<file path="src/rtl/riscv_mmio_ctrl.sv">
// MMIO block for the RISCV150 core: UART byte FIFOs,
// cycle and retired-instruction counters on addr[31:28]==IO_BASE.
module riscv_mmio_fifo #(
  parameter int DEPTH = 8
) (
  input  logic       clk,
  input  logic       rst,
  input  logic       push,
  input  logic [7:0] wdata,
  input  logic       pop,
  output logic [7:0] rdata,
  output logic       empty,
  output logic       full,
  output logic [$clog2(DEPTH):0] cnt
);
  localparam int AW = $clog2(DEPTH);

  logic [AW-1:0] wp;
  logic [AW-1:0] rp;
  logic [AW:0]   count;
  logic [7:0]    mem [DEPTH];
  logic          do_push;
  logic          do_pop;

  assign empty   = (count == '0);
  assign full    = (count == (AW+1)'(DEPTH));
  assign do_push = push & ~full;
  assign do_pop  = pop & ~empty;
  assign rdata   = mem[rp];
  assign cnt     = count;

  always_ff @(posedge clk) begin
    if (rst) begin
      wp    <= '0;
      rp    <= '0;
      count <= '0;
    end else begin
      if (do_push) wp <= wp + 1'b1;
      if (do_pop)  rp <= rp + 1'b1;
      case ({do_push, do_pop})
        2'b10:   count <= count + 1'b1;
        2'b01:   count <= count - 1'b1;
        default: count <= count;
      endcase
    end
  end

  always_ff @(posedge clk) begin
    if (do_push) mem[wp] <= wdata;
  end
endmodule

module riscv_mmio_ctrl #(
  parameter logic [3:0] IO_BASE    = 4'h8,
  parameter int         FIFO_DEPTH = 8,
  parameter int         CNT_W      = 32
) (
  input  logic        clk,
  input  logic        rst,
  input  logic        stall,
  input  logic [31:0] addr,
  input  logic        re,
  input  logic [3:0]  we,
  input  logic [31:0] din,
  input  logic        inst_retire,
  output logic        io_sel_q,
  output logic [31:0] io_dout,
  output logic [7:0]  tx_data,
  output logic        tx_valid,
  input  logic        tx_ready,
  input  logic [7:0]  rx_data,
  input  logic        rx_valid
);
  localparam int CW = $clog2(FIFO_DEPTH) + 1;

  logic          hit;
  logic          act;
  logic          rd;
  logic          wr;
  logic [5:0]    rsel;
  logic [31:0]   rdata;
  logic [CNT_W-1:0] cyc;
  logic [CNT_W-1:0] ins;
  logic          cnt_clr;
  logic          ovf_clr;
  logic          tx_push;
  logic          tx_empty;
  logic          tx_full;
  logic [CW-1:0] tx_cnt;
  logic          rx_pop;
  logic          rx_empty;
  logic          rx_full;
  logic [CW-1:0] rx_cnt;
  logic [7:0]    rx_head;
  logic          tx_ovf;
  logic          rx_ovf;
  logic          unused;

  assign unused = ^{addr[27:8], addr[1:0], din[31:8]};

  assign hit  = (addr[31:28] == IO_BASE);
  assign act  = hit & ~stall & (re | (|we));
  assign rd   = act & re;
  assign wr   = act & (|we);
  assign rsel = addr[7:2];

  assign tx_push = wr & (rsel == 6'h02);
  assign cnt_clr = wr & (rsel == 6'h06);
  assign rx_pop  = rd & (rsel == 6'h01);
  assign ovf_clr = rd & (rsel == 6'h07);

  riscv_mmio_fifo #(.DEPTH(FIFO_DEPTH)) u_tx (
    .clk   (clk),
    .rst   (rst),
    .push  (tx_push),
    .wdata (din[7:0]),
    .pop   (tx_valid & tx_ready),
    .rdata (tx_data),
    .empty (tx_empty),
    .full  (tx_full),
    .cnt   (tx_cnt)
  );

  riscv_mmio_fifo #(.DEPTH(FIFO_DEPTH)) u_rx (
    .clk   (clk),
    .rst   (rst),
    .push  (rx_valid),
    .wdata (rx_data),
    .pop   (rx_pop),
    .rdata (rx_head),
    .empty (rx_empty),
    .full  (rx_full),
    .cnt   (rx_cnt)
  );

  assign tx_valid = ~tx_empty;

  always_comb begin
    rdata = '0;
    case (rsel)
      6'h00: rdata = {30'b0, ~rx_empty, ~tx_full};
      6'h01: rdata = {24'b0, rx_empty ? 8'h00 : rx_head};
      6'h04: rdata = 32'(cyc);
      6'h05: rdata = 32'(ins);
      6'h07: rdata = {tx_ovf, rx_ovf, 14'b0,
                      8'(tx_cnt), 8'(rx_cnt)};
      default: rdata = '0;
    endcase
  end

  always_ff @(posedge clk) begin
    if (rst) begin
      io_dout  <= '0;
      io_sel_q <= 1'b0;
    end else begin
      io_sel_q <= hit & ~stall;
      if (rd) io_dout <= rdata;
    end
  end

  // An overflow in the same cycle as the clearing read is kept
  always_ff @(posedge clk) begin
    if (rst) begin
      tx_ovf <= 1'b0;
      rx_ovf <= 1'b0;
    end else begin
      if (tx_push & tx_full)   tx_ovf <= 1'b1;
      else if (ovf_clr)        tx_ovf <= 1'b0;
      if (rx_valid & rx_full)  rx_ovf <= 1'b1;
      else if (ovf_clr)        rx_ovf <= 1'b0;
    end
  end

  always_ff @(posedge clk) begin
    if (rst | cnt_clr) begin
      cyc <= '0;
      ins <= '0;
    end else begin
      cyc <= cyc + 1'b1;
      if (inst_retire & ~stall) ins <= ins + 1'b1;
    end
  end
endmodule

</file>
<file path="config.mk">
export PLATFORM = ihp-sg13g2
export DESIGN_NAME = riscv_mmio_ctrl
export DESIGN_NICKNAME = d
export VERILOG_FILES = /design/src/rtl/riscv_mmio_ctrl.sv
export SDC_FILE = /design/constraint.sdc
export NUM_CORES = 1
export LEC_CHECK = 0
export BUFFER_PORTS_ARGS = -buffer_cell sg13g2_buf_2
export CAP_MARGIN = 10
export CORE_AREA = 20 20 258 261
export CTS_BUF_LIST = sg13g2_buf_4 sg13g2_buf_8
export CTS_CLUSTER_SIZE = 5
export DETAILED_ROUTE_END_ITERATION = 12
export DIE_AREA = 0 0 278 281
export GPL_TIMING_DRIVEN = 0
export PLACE_DENSITY = 0.62
export SYNTH_ARGS = -nofsm -noshare
export SYNTH_HDL_FRONTEND = slang
export SYNTH_SLANG_ARGS = --single-unit
</file>
<file path="constraint.sdc">
create_clock -name clk -period 2 [get_ports clk]
set_clock_uncertainty 0.15 [all_clocks]
set_input_delay 0.2 -clock clk [delete_from_list [all_inputs] [get_ports clk]]
set_output_delay 0.2 -clock clk [all_outputs]
set_load 0.05 [all_outputs]
</file>
<file path="ihp-sg13g2_excerpts/config.mk">
# Some lines of ihp-sg13g2/config.mk
# The design's config.mk overrides what is set with ?=.
export DONT_USE_CELLS += \
sg13g2_lgcp_1 \
sg13g2_sighold \
sg13g2_slgcp_1 \
sg13g2_dfrbp_2
export MIN_ROUTING_LAYER    ?= Metal2
export MAX_ROUTING_LAYER    ?= Metal5
</file>
<file path="ihp-sg13g2_excerpts/tech.lef">
# Some lines of ihp-sg13g2/lef/sg13g2_tech.lef
LAYER Metal1
  TYPE ROUTING ;
  DIRECTION HORIZONTAL ;
  PITCH 0.42 ;
  WIDTH 0.16 ;
END Metal1
LAYER Metal2
  TYPE ROUTING ;
  DIRECTION VERTICAL ;
  PITCH 0.48 ;
  WIDTH 0.20 ;
END Metal2
LAYER Metal3
  TYPE ROUTING ;
  DIRECTION HORIZONTAL ;
  PITCH 0.42 ;
  WIDTH 0.20 ;
END Metal3
LAYER Metal4
  TYPE ROUTING ;
  DIRECTION VERTICAL ;
  PITCH 0.48 ;
  WIDTH 0.20 ;
END Metal4
LAYER Metal5
  TYPE ROUTING ;
  DIRECTION HORIZONTAL ;
  PITCH 0.42 ;
  WIDTH 0.20 ;
END Metal5
# Some lines of ihp-sg13g2/lef/sg13g2_stdcell.lef
SITE CoreSite
  CLASS CORE ;
  SIZE 0.48 BY 3.78 ;
END CoreSite
</file>
<file path="ihp-sg13g2_excerpts/setRC.tcl">
# Some lines of ihp-sg13g2/setRC.tcl
# kohm/um and pF/um, for estimates until the routed wires are extracted.
set_layer_rc -layer Metal2 -resistance 2.53519E-03 -capacitance 1.69121E-04
set_layer_rc -layer Metal3 -resistance 1.54329E-03 -capacitance 1.82832E-04
set_layer_rc -layer Metal4 -resistance 6.31424E-04 -capacitance 1.66454E-04
set_layer_rc -layer Metal5 -resistance 6.84051E-04 -capacitance 8.57431E-05
set_wire_rc -signal -resistance 2.07259E-03 -capacitance 1.73072E-04
set_wire_rc -clock -resistance 2.48603E-03 -capacitance 1.44812E-04
</file>
<file path="ihp-sg13g2_excerpts/cells.lib">
/* Parts of the Liberty data used for synthesis and timing (excerpt, values as in the source).
   Cells: for some kinds of gate, the type with the most instances after synthesis of run 1. It also
   covers part of the worst setup path after layout of run 1. Some of that path's arcs have their
   delay table, with only the index points near the path's slews and loads. Where several tables fit
   an arc's edges, the slowest sets its delay; tables that set no delay on this path are left out.
   The other tables are samples, cut to their first index points. Everything else is left out. */
/* ihp-sg13g2/lib/sg13g2_stdcell_typ_1p20V_25C.lib */
library (sg13g2_stdcell_typ_1p20V_25C) {
  delay_model : table_lookup;
  capacitive_load_unit (1,pf);
  leakage_power_unit : "1pW";
  time_unit : "1ns";
  voltage_unit : "1V";
  nom_temperature : 25;
  nom_voltage : 1.2;
  operating_conditions (sg13g2_stdcell_typ_1p20V_25C) {
    process : 1;
    temperature : 25;
    voltage : 1.2;
  }
  lu_table_template (TIMING_DELAY_7x7ds1) {
    variable_1 : input_net_transition;
    variable_2 : total_output_net_capacitance;
  }
  power_lut_template (passive_POWER_7x1ds1) {
    variable_1 : input_transition_time;
  }
  cell (sg13g2_buf_1) {
    area : 7.2576;
    cell_leakage_power : 110.317;
    pin (X) {
      direction : "output";
      function : "A";
    }
    pin (A) {
      direction : "input";
      capacitance : 0.00226339;
    }
  }
  cell (sg13g2_buf_2) {
    area : 9.072;
    pin (X) {
      direction : "output";
      function : "A";
      timing () {
        related_pin : "A";
        timing_sense : positive_unate;
        timing_type : combinational;
        cell_rise (TIMING_DELAY_7x7ds1) {
          index_1 ("0.0966, 0.174, 0.3294");
          index_2 ("0.001, 0.0468, 0.078");
          values ( \
            "0.0935084, 0.164723, 0.20844", \
            "0.117733, 0.190429, 0.234213", \
            "0.152792, 0.229717, 0.272788" \
          );
        }
        cell_fall (TIMING_DELAY_7x7ds1) {
          index_1 ("0.0186, 0.0966, 0.174");
          index_2 ("0.0468, 0.078");
          values ( \
            "0.122568, 0.157706", \
            "0.160149, 0.195372", \
            "0.185907, 0.221283" \
          );
        }
      }
    }
    pin (A) {
      direction : "input";
      capacitance : 0.00261926;
    }
  }
  cell (sg13g2_buf_4) {
    area : 14.5152;
    pin (X) {
      direction : "output";
      function : "A";
      timing () {
        related_pin : "A";
        timing_sense : positive_unate;
        timing_type : combinational;
        cell_rise (TIMING_DELAY_7x7ds1) {
          index_1 ("0.0186, 0.0966");
          index_2 ("0.001, 0.0936, 0.156");
          values ( \
            "0.0708627, 0.146472, 0.190494", \
            "0.112562, 0.189354, 0.233147" \
          );
        }
      }
    }
    pin (A) {
      direction : "input";
      capacitance : 0.00370215;
    }
  }
  cell (sg13g2_dfrbpq_1) {
    area : 48.9888;
    cell_leakage_power : 510.516;
    pin (Q) {
      direction : "output";
      function : "IQ";
    }
    pin (CLK) {
      direction : "input";
      capacitance : 0.00276968;
      internal_power () {
        rise_power (passive_POWER_7x1ds1) {
          index_1 ("0.0186, 0.0966, 0.174");
          values ( \
            "0.0110468, 0.0106605, 0.0106869" \
          );
        }
      }
    }
    pin (D) {
      direction : "input";
      capacitance : 0.00141962;
    }
    pin (RESET_B) {
      direction : "input";
      capacitance : 0.00508666;
    }
    ff (IQ,IQN) {
      clear : "RESET_B'";
      clocked_on : "CLK";
      next_state : "D";
    }
  }
  cell (sg13g2_dfrbpq_2) {
    area : 50.8032;
    pin (Q) {
      direction : "output";
      function : "IQ";
      timing () {
        related_pin : "CLK";
        timing_sense : non_unate;
        timing_type : rising_edge;
        cell_rise (TIMING_DELAY_7x7ds1) {
          index_1 ("0.0186, 0.0966, 0.174");
          index_2 ("0.0468, 0.078, 0.1296");
          values ( \
            "0.239245, 0.282804, 0.354412", \
            "0.276785, 0.320311, 0.392013", \
            "0.302456, 0.345941, 0.417511" \
          );
        }
      }
    }
    pin (CLK) {
      direction : "input";
      capacitance : 0.00277906;
    }
    pin (D) {
      direction : "input";
      capacitance : 0.00142328;
    }
    pin (RESET_B) {
      direction : "input";
      capacitance : 0.00513072;
    }
    ff (IQ,IQN) {
      clear : "RESET_B'";
      clocked_on : "CLK";
      next_state : "D";
    }
  }
  cell (sg13g2_mux2_1) {
    area : 18.144;
    cell_leakage_power : 246.339;
    pin (X) {
      direction : "output";
      function : "(!S*A0)+(S*A1)";
      timing () {
        related_pin : "A1";
        timing_sense : positive_unate;
        timing_type : combinational;
        cell_fall (TIMING_DELAY_7x7ds1) {
          index_1 ("0.0186, 0.0966");
          index_2 ("0.001, 0.0234");
          values ( \
            "0.0969935, 0.171768", \
            "0.128675, 0.204437" \
          );
        }
      }
    }
    pin (A0) {
      direction : "input";
      capacitance : 0.00278055;
    }
    pin (A1) {
      direction : "input";
      capacitance : 0.00288461;
    }
    pin (S) {
      direction : "input";
      capacitance : 0.00505031;
    }
  }
  cell (sg13g2_mux4_1) {
    area : 38.1024;
    pin (X) {
      direction : "output";
      function : "(A0*(!S0*!S1))+(A1*(S0*!S1))+(A2*(!S0*S1))+(A3*(S0*S1))";
      timing () {
        related_pin : "S0";
        timing_sense : negative_unate;
        timing_type : combinational;
        when : "(A2 * !A3 * S1)";
        cell_fall (TIMING_DELAY_7x7ds1) {
          index_1 ("0.0966, 0.174");
          index_2 ("0.001, 0.0234");
          values ( \
            "0.234428, 0.315231", \
            "0.259685, 0.3404" \
          );
        }
      }
    }
    pin (A0) {
      direction : "input";
      capacitance : 0.0027824;
    }
    pin (A1) {
      direction : "input";
      capacitance : 0.00275974;
    }
    pin (A2) {
      direction : "input";
      capacitance : 0.00278105;
    }
    pin (A3) {
      direction : "input";
      capacitance : 0.00284281;
    }
    pin (S0) {
      direction : "input";
      capacitance : 0.00824878;
    }
    pin (S1) {
      direction : "input";
      capacitance : 0.00501805;
    }
  }
  cell (sg13g2_nor2_1) {
    area : 7.2576;
    cell_leakage_power : 82.9235;
    pin (Y) {
      direction : "output";
      function : "!(A+B)";
    }
    pin (A) {
      direction : "input";
      capacitance : 0.00304068;
    }
    pin (B) {
      direction : "input";
      capacitance : 0.00291906;
    }
  }
  cell (sg13g2_xnor2_1) {
    area : 14.5152;
    cell_leakage_power : 194.767;
    pin (Y) {
      direction : "output";
      function : "!(A^B)";
    }
    pin (A) {
      direction : "input";
      capacitance : 0.00562179;
    }
    pin (B) {
      direction : "input";
      capacitance : 0.00508831;
    }
  }
}
</file>
-- Yosys cells after proc, flatten, opt, wreduce, memory -nomap -nowiden
Memory sizes are Yosys's and may differ from the RTL's. A register that Yosys moved wholly into a read port is not among the register bits.
Index checks and enable logic that the tools add are counted.
- bits in registers: 119
- bits in writable memories: 128
- bits of input ports: 83
- memories: 2
- add/sub/neg operators: 10
- equality and inequality tests: 13
- multiplexer cells: 15
- bitwise gates (word level): 23
- reduce and logical (&&, ||, !) cells: 8
- memory list (memory ; depth ; width ; read ports ; clocked after memory_dff ; write ports ; line ; RTL):
    u_rx.mem ; 8 ; 8 ; 1 ; 1 ; 1 ; 21 ; logic [7:0] mem [DEPTH];
    u_tx.mem ; 8 ; 8 ; 1 ; 1 ; 1 ; 21 ;
- operators by type and width (cell ; number):
    case mux 32 bit (5 select lines) ; 1
    adder 32 x 1 -> 32 bit (second input constant) ; 2
    == test 6 x 3 -> 1 bit (second input constant) ; 4
    bitwise AND 1 bit ; 16
    case mux 4 bit (2 select lines) ; 2
    adder 3 x 1 -> 3 bit (second input constant) ; 4
    == test 4 bit (second input constant) ; 3
    two-way mux 3 bit ; 4
    adder 4 x 1 -> 4 bit (second input constant) ; 2
    logical NOT 4 bit ; 2
    two-way mux 8 bit ; 1
    nonzero test 2 bit ; 4
    subtractor 4 x 1 -> 4 bit (second input constant) ; 2
    two-way mux 1 bit ; 7
    == test 6 x 1 -> 1 bit (second input constant) ; 1
    == test 6 x 2 -> 1 bit (second input constant) ; 1
    logical NOT 6 bit ; 1
    inverter 1 bit ; 5
    == test 2 x 1 -> 1 bit (second input constant) ; 2
    == test 2 bit (second input constant) ; 2
    OR reduction 4 bit ; 1
    OR 1 bit ; 2

-- Depth between registers and ports, before layout
Gate-level depths: netlist of run 1.
- depth after elaboration: 8
- depth in mapped cells: 8

-- Modules after synthesis
From an unflattened synthesis of run 1, not the netlist that was laid out.
- cells, all modules: 1036
- area total of the unflattened synthesis: 22487.3 um^2
- by module, submodules not included (module ; times used ; cells an instance ; area each (um^2) ; seq. area each (um^2)):
    riscv_mmio_fifo ; 2 ; 244 ; 6519.1 ; 3772.1
    riscv_mmio_ctrl ; 1 ; 548 ; 9449.0 ; 4849.9

-- Least setup slack after synthesis of run 1
Ideal clock, no wire load.
- path kind: reg-to-output
- start: register (tool-made name)
- end: output tx_data[0]
- arrival: 1.176 ns
- path slack: 0.474 ns
- cell stages (with the launch flop): 5
- buffers on the path: 2
- cell sequence: dfrbpq_1 -> buf_1 -> buf_2 -> mux4_1 -> mux2_1
- RTL lines (element ; line ; RTL):
    end: declaration ; 68 ; output logic [7:0] tx_data,

-- The excerpt's cells in the synthesized netlist of run 1
- instances and area (cell ; number ; area (um^2)):
    dfrbpq_1 ; 253 ; 12394.2
    mux2_1 ; 148 ; 2685.3
    nor2_1 ; 114 ; 827.4
    buf_1 ; 76 ; 551.6
    xnor2_1 ; 55 ; 798.3
    mux4_1 ; 32 ; 1219.3
    buf_2 ; 25 ; 226.8
    buf_4 ; 7 ; 101.6
    other types (25) ; 346 ; 3557.7
    all cells ; 1056 ; 22362.1

-- Worst setup path after layout of run 1, arc by arc
Extracted parasitics: loads include the wires, and delays are computed at the effective capacitance, not at the whole load.
- path kind: reg-to-output
- launch clock arrival: 0.2848 ns
- arc by arc (cell ; timing arc ; edge in and out ; input wire delay (ns) ; slew at the input (ns) ; output load (pF) ; cell delay (ns) ; output arrival (ns)):
    dfrbpq_2 ; CLK->Q ; rise->rise ; 0.0000 ; 0.0256 ; 0.0949 ; 0.3071 ; 0.5919
    buf_2 ; A->X ; rise->rise ; 0.0046 ; 0.1973 ; 0.0388 ; 0.1830 ; 0.7796
    buf_4 ; A->X ; rise->rise ; 0.0004 ; 0.0908 ; 0.1103 ; 0.1970 ; 0.9769
    mux4_1 ; S0->X ; rise->fall ; 0.0014 ; 0.1211 ; 0.0050 ; 0.2568 ; 1.2351
    mux2_1 ; A1->X ; fall->fall ; 0.0000 ; 0.0440 ; 0.0100 ; 0.1372 ; 1.3724
    buf_2 ; A->X ; fall->fall ; 0.0002 ; 0.0538 ; 0.0528 ; 0.1457 ; 1.5182
- arrival: 1.5190 ns
- required time: 1.6500 ns
- path slack: 0.1310 ns

==> results of run 1 <==
-- final cells by class --
class	instances	area share (%)
Clock inverter	1	0.0273
Tie cell	253	6.90
Sequential cell	253	46.6
Clock buffer	65	5.76
Multi-Input combinational cell	653	33.3
Inverter	41	0.839
Buffer	106	3.25
Timing Repair Buffer	103	3.30
-- flip-flops by register name, indices dropped and copies added, names as in the netlist, named ones only --
| register | flops |
|---|---|
| u_rx.mem | 64 |
| u_rx.rp | 3 |
| rx_ovf | 1 |
| u_tx.rp | 3 |
| u_tx.cnt | 4 |
| ins | 32 |
| u_rx.wp | 3 |
| tx_ovf | 1 |
| u_rx.cnt | 4 |
| io_sel_q | 1 |
| u_tx.mem | 64 |
| u_tx.wp | 3 |
| io_dout | 32 |
| cyc | 32 |
-- tightest hold or removal path, stage by stage --
cell and delay (ns):
buf_2 0.08, a21oi_1 0.07, a221oi_1 0.07
-- synth_stat cells --
cell type / instances / area (sq um)
nand3_1: 26 / 236
xor2_1: 18 / 261
inv_1: 41 / 223
nor4_1: 20 / 218
nand2b_1: 8 / 72.6
a221oi_1: 40 / 581
mux2_1: 148 / 2690
or3_1: 3 / 38.1
a21o_1: 3 / 38.1
nand4_1: 18 / 196
dfrbpq_1: 253 / 12400
and3_1: 5 / 63.5
buf_1: 76 / 552
o21ai_1: 5 / 45.4
tiehi: 1 / 7.26
a21oi_1: 22 / 200
nand3b_1: 4 / 50.8
a22oi_1: 9 / 97.6
and2_1: 6 / 54.4
nor2b_1: 6 / 54.4
mux4_1: 32 / 1220
buf_2: 25 / 227
nor2_1: 114 / 827
xnor2_1: 55 / 798
a21oi_2: 1 / 14.5
nor3_2: 4 / 65.3
nand2_1: 35 / 254
or2_1: 3 / 27.2
and4_1: 13 / 189
buf_4: 7 / 102
nor3_1: 47 / 426
or4_1: 4 / 58.1
nor4_2: 4 / 87.1
-- timing repair --
item / CTS / global route
hold endpoints to repair: 1 / 0
endpoints found under the setup margin: 6 / 6
resized for setup: 3 / 1
setup buffers: 0 / 0
hold buffers: 1 / 0
-- worst min path at each step --
stage	from	to	cells past startpoint
finish	tx_ready	u_tx.cnt[2]	3
global route	din[1]	u_tx.mem[2][1]	2
CTS	tx_ready	u_tx.cnt[2]	3
detailed placement	io_dout[8]	io_dout[8]	2
global placement	rx_ovf	rx_ovf	2
floorplan	rx_ovf	rx_ovf	2
-- power by group --
group	internal, uW	switching, uW
registers	7160	77.1
clock network	2380	1460
logic	252	243
-- kinds of logic after synthesis --
kind of cell	Yosys count	synth area share, %
and+or+nand+nor	320	13.0
DFF	253	55.4
muxes	180	17.5
buffers and inverters	149	4.93
AOI/OAI and AO/OA	80	4.36
xor gates and xnor gates	73	4.74
other	1	0.0325
-- routing by layer --
layer,vias up,wire [microns]
Metal5,-,0
Metal4,0,784
Metal3,123,18900
Metal2,3877,22400
Metal1,4552,-
-- per-stage QoR --
stage	hold WS [ns]	setup WS, ns
6_report	0.0351	0.131
5_1_grt	0.00821	0.0102
4_1_cts	0.00684	0.0199
3_5_place_dp	0.146	-0.0479
3_3_place_gp	0.143	0.163
2_1_floorplan	0.128	0.474
==> results.sh, run 1 <==
export IMPL_drive_gt1_share_pct=11.6
export IMPL_n_fill_cell=3231
export IMPL_routabilityCongestion=0.474
export IMPL_tightestPinTransition_ns=0.592
export IMPL_synth_seq_cells=253
export IMPL_n_antenna_cell=0
export IMPL_min_period_over_period_pct=93.5
export IMPL_clk_pin_slew_ns=0.03
export IMPL_cp_data_required_time_ns=1.65
export IMPL_track_usage_pct=7.07
export IMPL_worstRegToRegCells=9
export IMPL_use_metal2_pct=17.3
export IMPL_reg2reg_to="u_rx.mem[3][0]"
export IMPL_crit_end="tx_data[6]"
export IMPL_synth_warnings=1
export IMPL_critPathSlowestCell="dfrbpq_2"
export IMPL_rsz0062_at_grt="no"
export IMPL_status="finished, final reports clean"
export IMPL_slew_viol_final=0
export IMPL_die_h_microns=281
export IMPL_cts_inserted_buffers=60
export IMPL_slowest_delay_ns=0.31
export IMPL_max_vdd_ir_drop_v=0.0151
export IMPL_start_util_pct=39.5
export IMPL_final_common_cell="tiehi"
export IMPL_viasPerCell=5.80
export IMPL_synth_seq_area_share_pct=55.4
export IMPL_drtIter0Drc=401
export IMPL_syn_inst=1056
export IMPL_grt_pass1_vias=9108
export IMPL_placed_cells=1410
export IMPL_core_area_sq_mm=0.0566
export IMPL_htreeDepth=3
export IMPL_grt_overflow_total=0
export IMPL_crit_family="buffers and inverters"
export IMPL_multi_input_area_sq_mm=0.00886
export IMPL_crit_arrival_ns=1.52
export IMPL_crit_buf_inv=3
export IMPL_startpoint_type="flop"
export IMPL_wirelength_microns=42100
export IMPL_timing_final_crit_period_ns=1.87
export IMPL_crit_top_cell="buf_2"
export IMPL_endpoint_kind="output port"
export IMPL_cp_cell_sequence="buf_2, buf_4, mux4_1, mux2_1, buf_2"
export IMPL_cts_tree="built"
export IMPL_synthDistinctLibCells=33
export IMPL_drt_pass1_iter_count=5
export IMPL_busiest_layer="Metal2"
export IMPL_grt_pass1_wl_microns=64800
export IMPL_seqCellArea_sq_mm=0.0124
export IMPL_cp_depth=5
export IMPL_clk_latency_ns=0.29
export IMPL_maxCapViolations=0
export IMPL_place_area_sq_mm=0.0250
export IMPL_totalPowerFinal_uw=11600
export IMPL_antenna_left=0
export IMPL_syn_area_per_cell_sq_um=21.2
export IMPL_grt_start_max_net_pins=9
export IMPL_die_width_microns=278
export IMPL_layoutNonFillerInstCount=1475
export IMPL_fin_util_pct=47.0
export IMPL_drv_fanout=0
export IMPL_tns_ns=0
export IMPL_finalSetupViolations=0
export IMPL_grt_use_metal4_pct=0.0163
export IMPL_root_buffer="buf_8"
export IMPL_port_buffers=61
export IMPL_hold_viol=0
export IMPL_drc=0
export IMPL_dieArea_sq_mm=0.0781
export IMPL_clock_path_buffers=3
export IMPL_antenna_found_initial=0
export IMPL_num_vias=8552
export IMPL_placementRows=63
export IMPL_final_cell_mix="tiehi, dfrbpq_1, mux2_1, nor2_1, buf_1"
export IMPL_area_growth_syn_to_layout_pct=18.9
export IMPL_clkSinkCount=253
export IMPL_dp_final_hpwl_microns=31400
export IMPL_relSlewSlack_pct=76.4
export IMPL_num_nets_final=1554
export IMPL_p_leak_uw=2.01
export IMPL_design_area_sq_mm=0.0266
export IMPL_path_max_fanout=8
export IMPL_gr_usage_metal3_pct=11.5
export IMPL_critical_path_class="reg -> out"
export IMPL_reg2reg_slack_ns=0.14
export IMPL_wl_per_cell_microns=28.5
export IMPL_ioPinCount=125
export IMPL_max_freq_mhz=535
export IMPL_r2r_start="u_rx.cnt[0]"
export IMPL_syn_area_sq_mm=0.0224
export IMPL_power_density_mw_per_mm2=435
export IMPL_hp_class="in -> reg"
export IMPL_taps=0
Note: power is estimated with default switching activity, not from simulation.
==> run 2: changes to the inputs <==
==> constraint.sdc (replaced) <==
create_clock -name clk -period 2 [get_ports clk]
set_clock_uncertainty 0.15 [all_clocks]
set_input_delay 0.4 -clock clk [delete_from_list [all_inputs] [get_ports clk]]
set_output_delay 0.4 -clock clk [all_outputs]
set_load 0.05 [all_outputs]
==> run 2 against run 1 <==
  * Maximum frequency increased by 0.79%
  * Total power hardly changed
  * Sequential power hardly changed
  * Setup slack improved by 0.015 ns
  * Largest cell class unchanged
==> results.sh, run 2 (synthesis gave the netlist of run 1 again) <==
export IMPL_pre_cts_slack_ns=-0.248
export IMPL_crit_arrival_ns=1.87
export IMPL_critical_path_class="reg -> reg"
export IMPL_endpoint_kind="flop"
export IMPL_max_freq_mhz=539
export IMPL_grt_pass1_wl_microns=64800
export IMPL_slew_viol_final=0
export IMPL_finalSetupViolations=0
export IMPL_dp_final_hpwl_microns=31400
export IMPL_cts_inserted_buffers=60
export IMPL_share_seq_of_total_power_pct=62.5
export IMPL_cp_startpoint="u_rx.cnt[0]"
export IMPL_startpoint_type="flop"
export IMPL_internal_power_uw=9790
export IMPL_cp_data_required_time_ns=2.02
export IMPL_die_width_microns=278
export IMPL_die_h_microns=281
export IMPL_relSlewSlack_pct=82.2
export IMPL_wirelength_microns=42100
export IMPL_clk_latency_ns=0.30
export IMPL_clkSinkCount=253
export IMPL_timing_final_crit_period_ns=1.85
export IMPL_reg2reg_slack_ns=0.15
export IMPL_num_nets_final=1554
export IMPL_final_cell_mix="tiehi, dfrbpq_1, mux2_1, nor2_1, buf_1"
export IMPL_drive_gt1_share_pct=11.9
export IMPL_fin_util_pct=47.0
export IMPL_worstRegToRegCells=9
export IMPL_status="finished, final reports clean"
export IMPL_tightestPinTransition_ns=0.445
export IMPL_grt_overflow_total=0
export IMPL_num_vias=8560
export IMPL_grt_pass1_vias=9104
export IMPL_clock_path_buffers=3
export IMPL_fin_ws_ns=0.146
export IMPL_grt_start_max_net_pins=9
export IMPL_port_buffers=61
export IMPL_power_density_mw_per_mm2=435
export IMPL_n_antenna_cell=0
export IMPL_reg2reg_to="u_rx.mem[3][4]"
export IMPL_taps=0
export IMPL_area_growth_syn_to_layout_pct=19.0
export IMPL_hp_class="reg -> reg"
export IMPL_routabilityCongestion=0.474
export IMPL_top_regs="u_rx.mem x64, u_tx.mem x64"
export IMPL_placementRows=63
export IMPL_wl_per_cell_microns=28.5
export IMPL_antenna_left=0
export IMPL_crit_end="u_rx.mem[3][4]"
export IMPL_drt_pass1_iter_count=4
export IMPL_drtIter0Drc=454
export IMPL_comb_power_share_pct=4.3
export IMPL_ctsHoldBuffers=0
export IMPL_cts_tree="built"
export IMPL_max_vdd_ir_drop_v=0.0153
export IMPL_min_period_over_period_pct=92.7
export IMPL_ioPinCount=125
export IMPL_drv_fanout=0
export IMPL_whs_ns=0.149
export IMPL_start_util_pct=39.5
export IMPL_hold_viol=0
export IMPL_maxCapViolations=0
export IMPL_p_clk_share_pct=33.2
export IMPL_root_buffer="buf_8"
export IMPL_viasPerCell=5.80
export IMPL_dieArea_sq_mm=0.0781
export IMPL_p_leak_uw=2.01
export IMPL_rsz0062_at_grt="no"
export IMPL_path_max_fanout=8
export IMPL_p_sw_share_pct=15.4
export IMPL_clk_pin_slew_ns=0.03
export IMPL_core_area_sq_mm=0.0566
export IMPL_power_switching_uw=1780
export IMPL_r2r_start="u_rx.cnt[0]"
export IMPL_antenna_found_initial=0
export IMPL_final_common_cell="tiehi"
export IMPL_htreeDepth=3
export IMPL_track_usage_pct=7.08
export IMPL_drc=0
-- run 2: cell count changes in the layout (fill, tap and decap cells not counted) --
cell           delta
nor4_1            -1
dfrbpq_2          +1
buf_8             +1
dlygate4sd3_1     -1
buf_1             -1
buf_2             +1
dfrbpq_1          -1
nor4_2            +1
-- run 2: stage by stage --
stage	TNS, ns	std cells	area, sq um	total power [uW]
4_1_cts	0	1475	26600	11600
2_1_floorplan	0	1308	24200	7650
5_1_grt	0	1475	26600	11900
3_3_place_gp	-0.881	1369	24700	7760
3_5_place_dp	-11.65	1410	25000	7780
6_report	0	1475	26600	11600
-- run 2: worst max-delay path: stages, from the launching register on --
cell and delay [ns]:
dfrbpq_1 0.17, buf_2 0.07, buf_1 0.14, nor3_1 0.23
a21oi_2 0.18, nand3_1 0.11, nand2b_1 0.09, buf_2 0.08
buf_1 0.27, mux2_1 0.23
-- run 2: area by class of cell --
class                           count  area [sq um]
Buffer                            106           867
Clock buffer                       65          1530
Clock inverter                      1          7.26
Fill cell                        3228         30000
Inverter                           41           223
Multi-Input combinational cell    653          8870
Sequential cell                   253         12400
Tie cell                          253          1840
Timing Repair Buffer              103           884
-- run 2: what timing repair did --
item | in CTS | in global routing
resized for setup | 5 | 5
pin swaps | 0 | 0
setup endpoints to repair | 8 | 11
setup buffers | 1 | 0
-- run 2: worst min-delay path by stage --
stage          startpoint          to  slack, ns  cells past startpoint
6_report       io_dout[8]  io_dout[8]       0.15                      2
2_1_floorplan      rx_ovf      rx_ovf       0.13                      2
3_3_place_gp       rx_ovf      rx_ovf       0.14                      2
3_5_place_dp   io_dout[8]  io_dout[8]       0.15                      2
4_1_cts        io_dout[8]  io_dout[8]       0.15                      2
5_1_grt          rx_valid      rx_ovf       0.17                      3
-- run 2: routing by layer --
metal	part of all wire, %	vias to the layer above	wire [microns]	track usage (%)
Metal5	0.0095	-	4	0
Metal1	-	4554	-	-
Metal4	1.7	2	708	0.0163
Metal2	53	3888	22500	17.3
Metal3	45	116	18900	11.5
-- run 2: power groups by stage --
stage,clock network (uW),registers (uW),logic (uW)
6_report,3840,7230,495
5_1_grt,4100,7250,548
4_1_cts,3890,7230,492
3_5_place_dp,0,7290,489
3_3_place_gp,0,7290,472
2_1_floorplan,0,7280,368
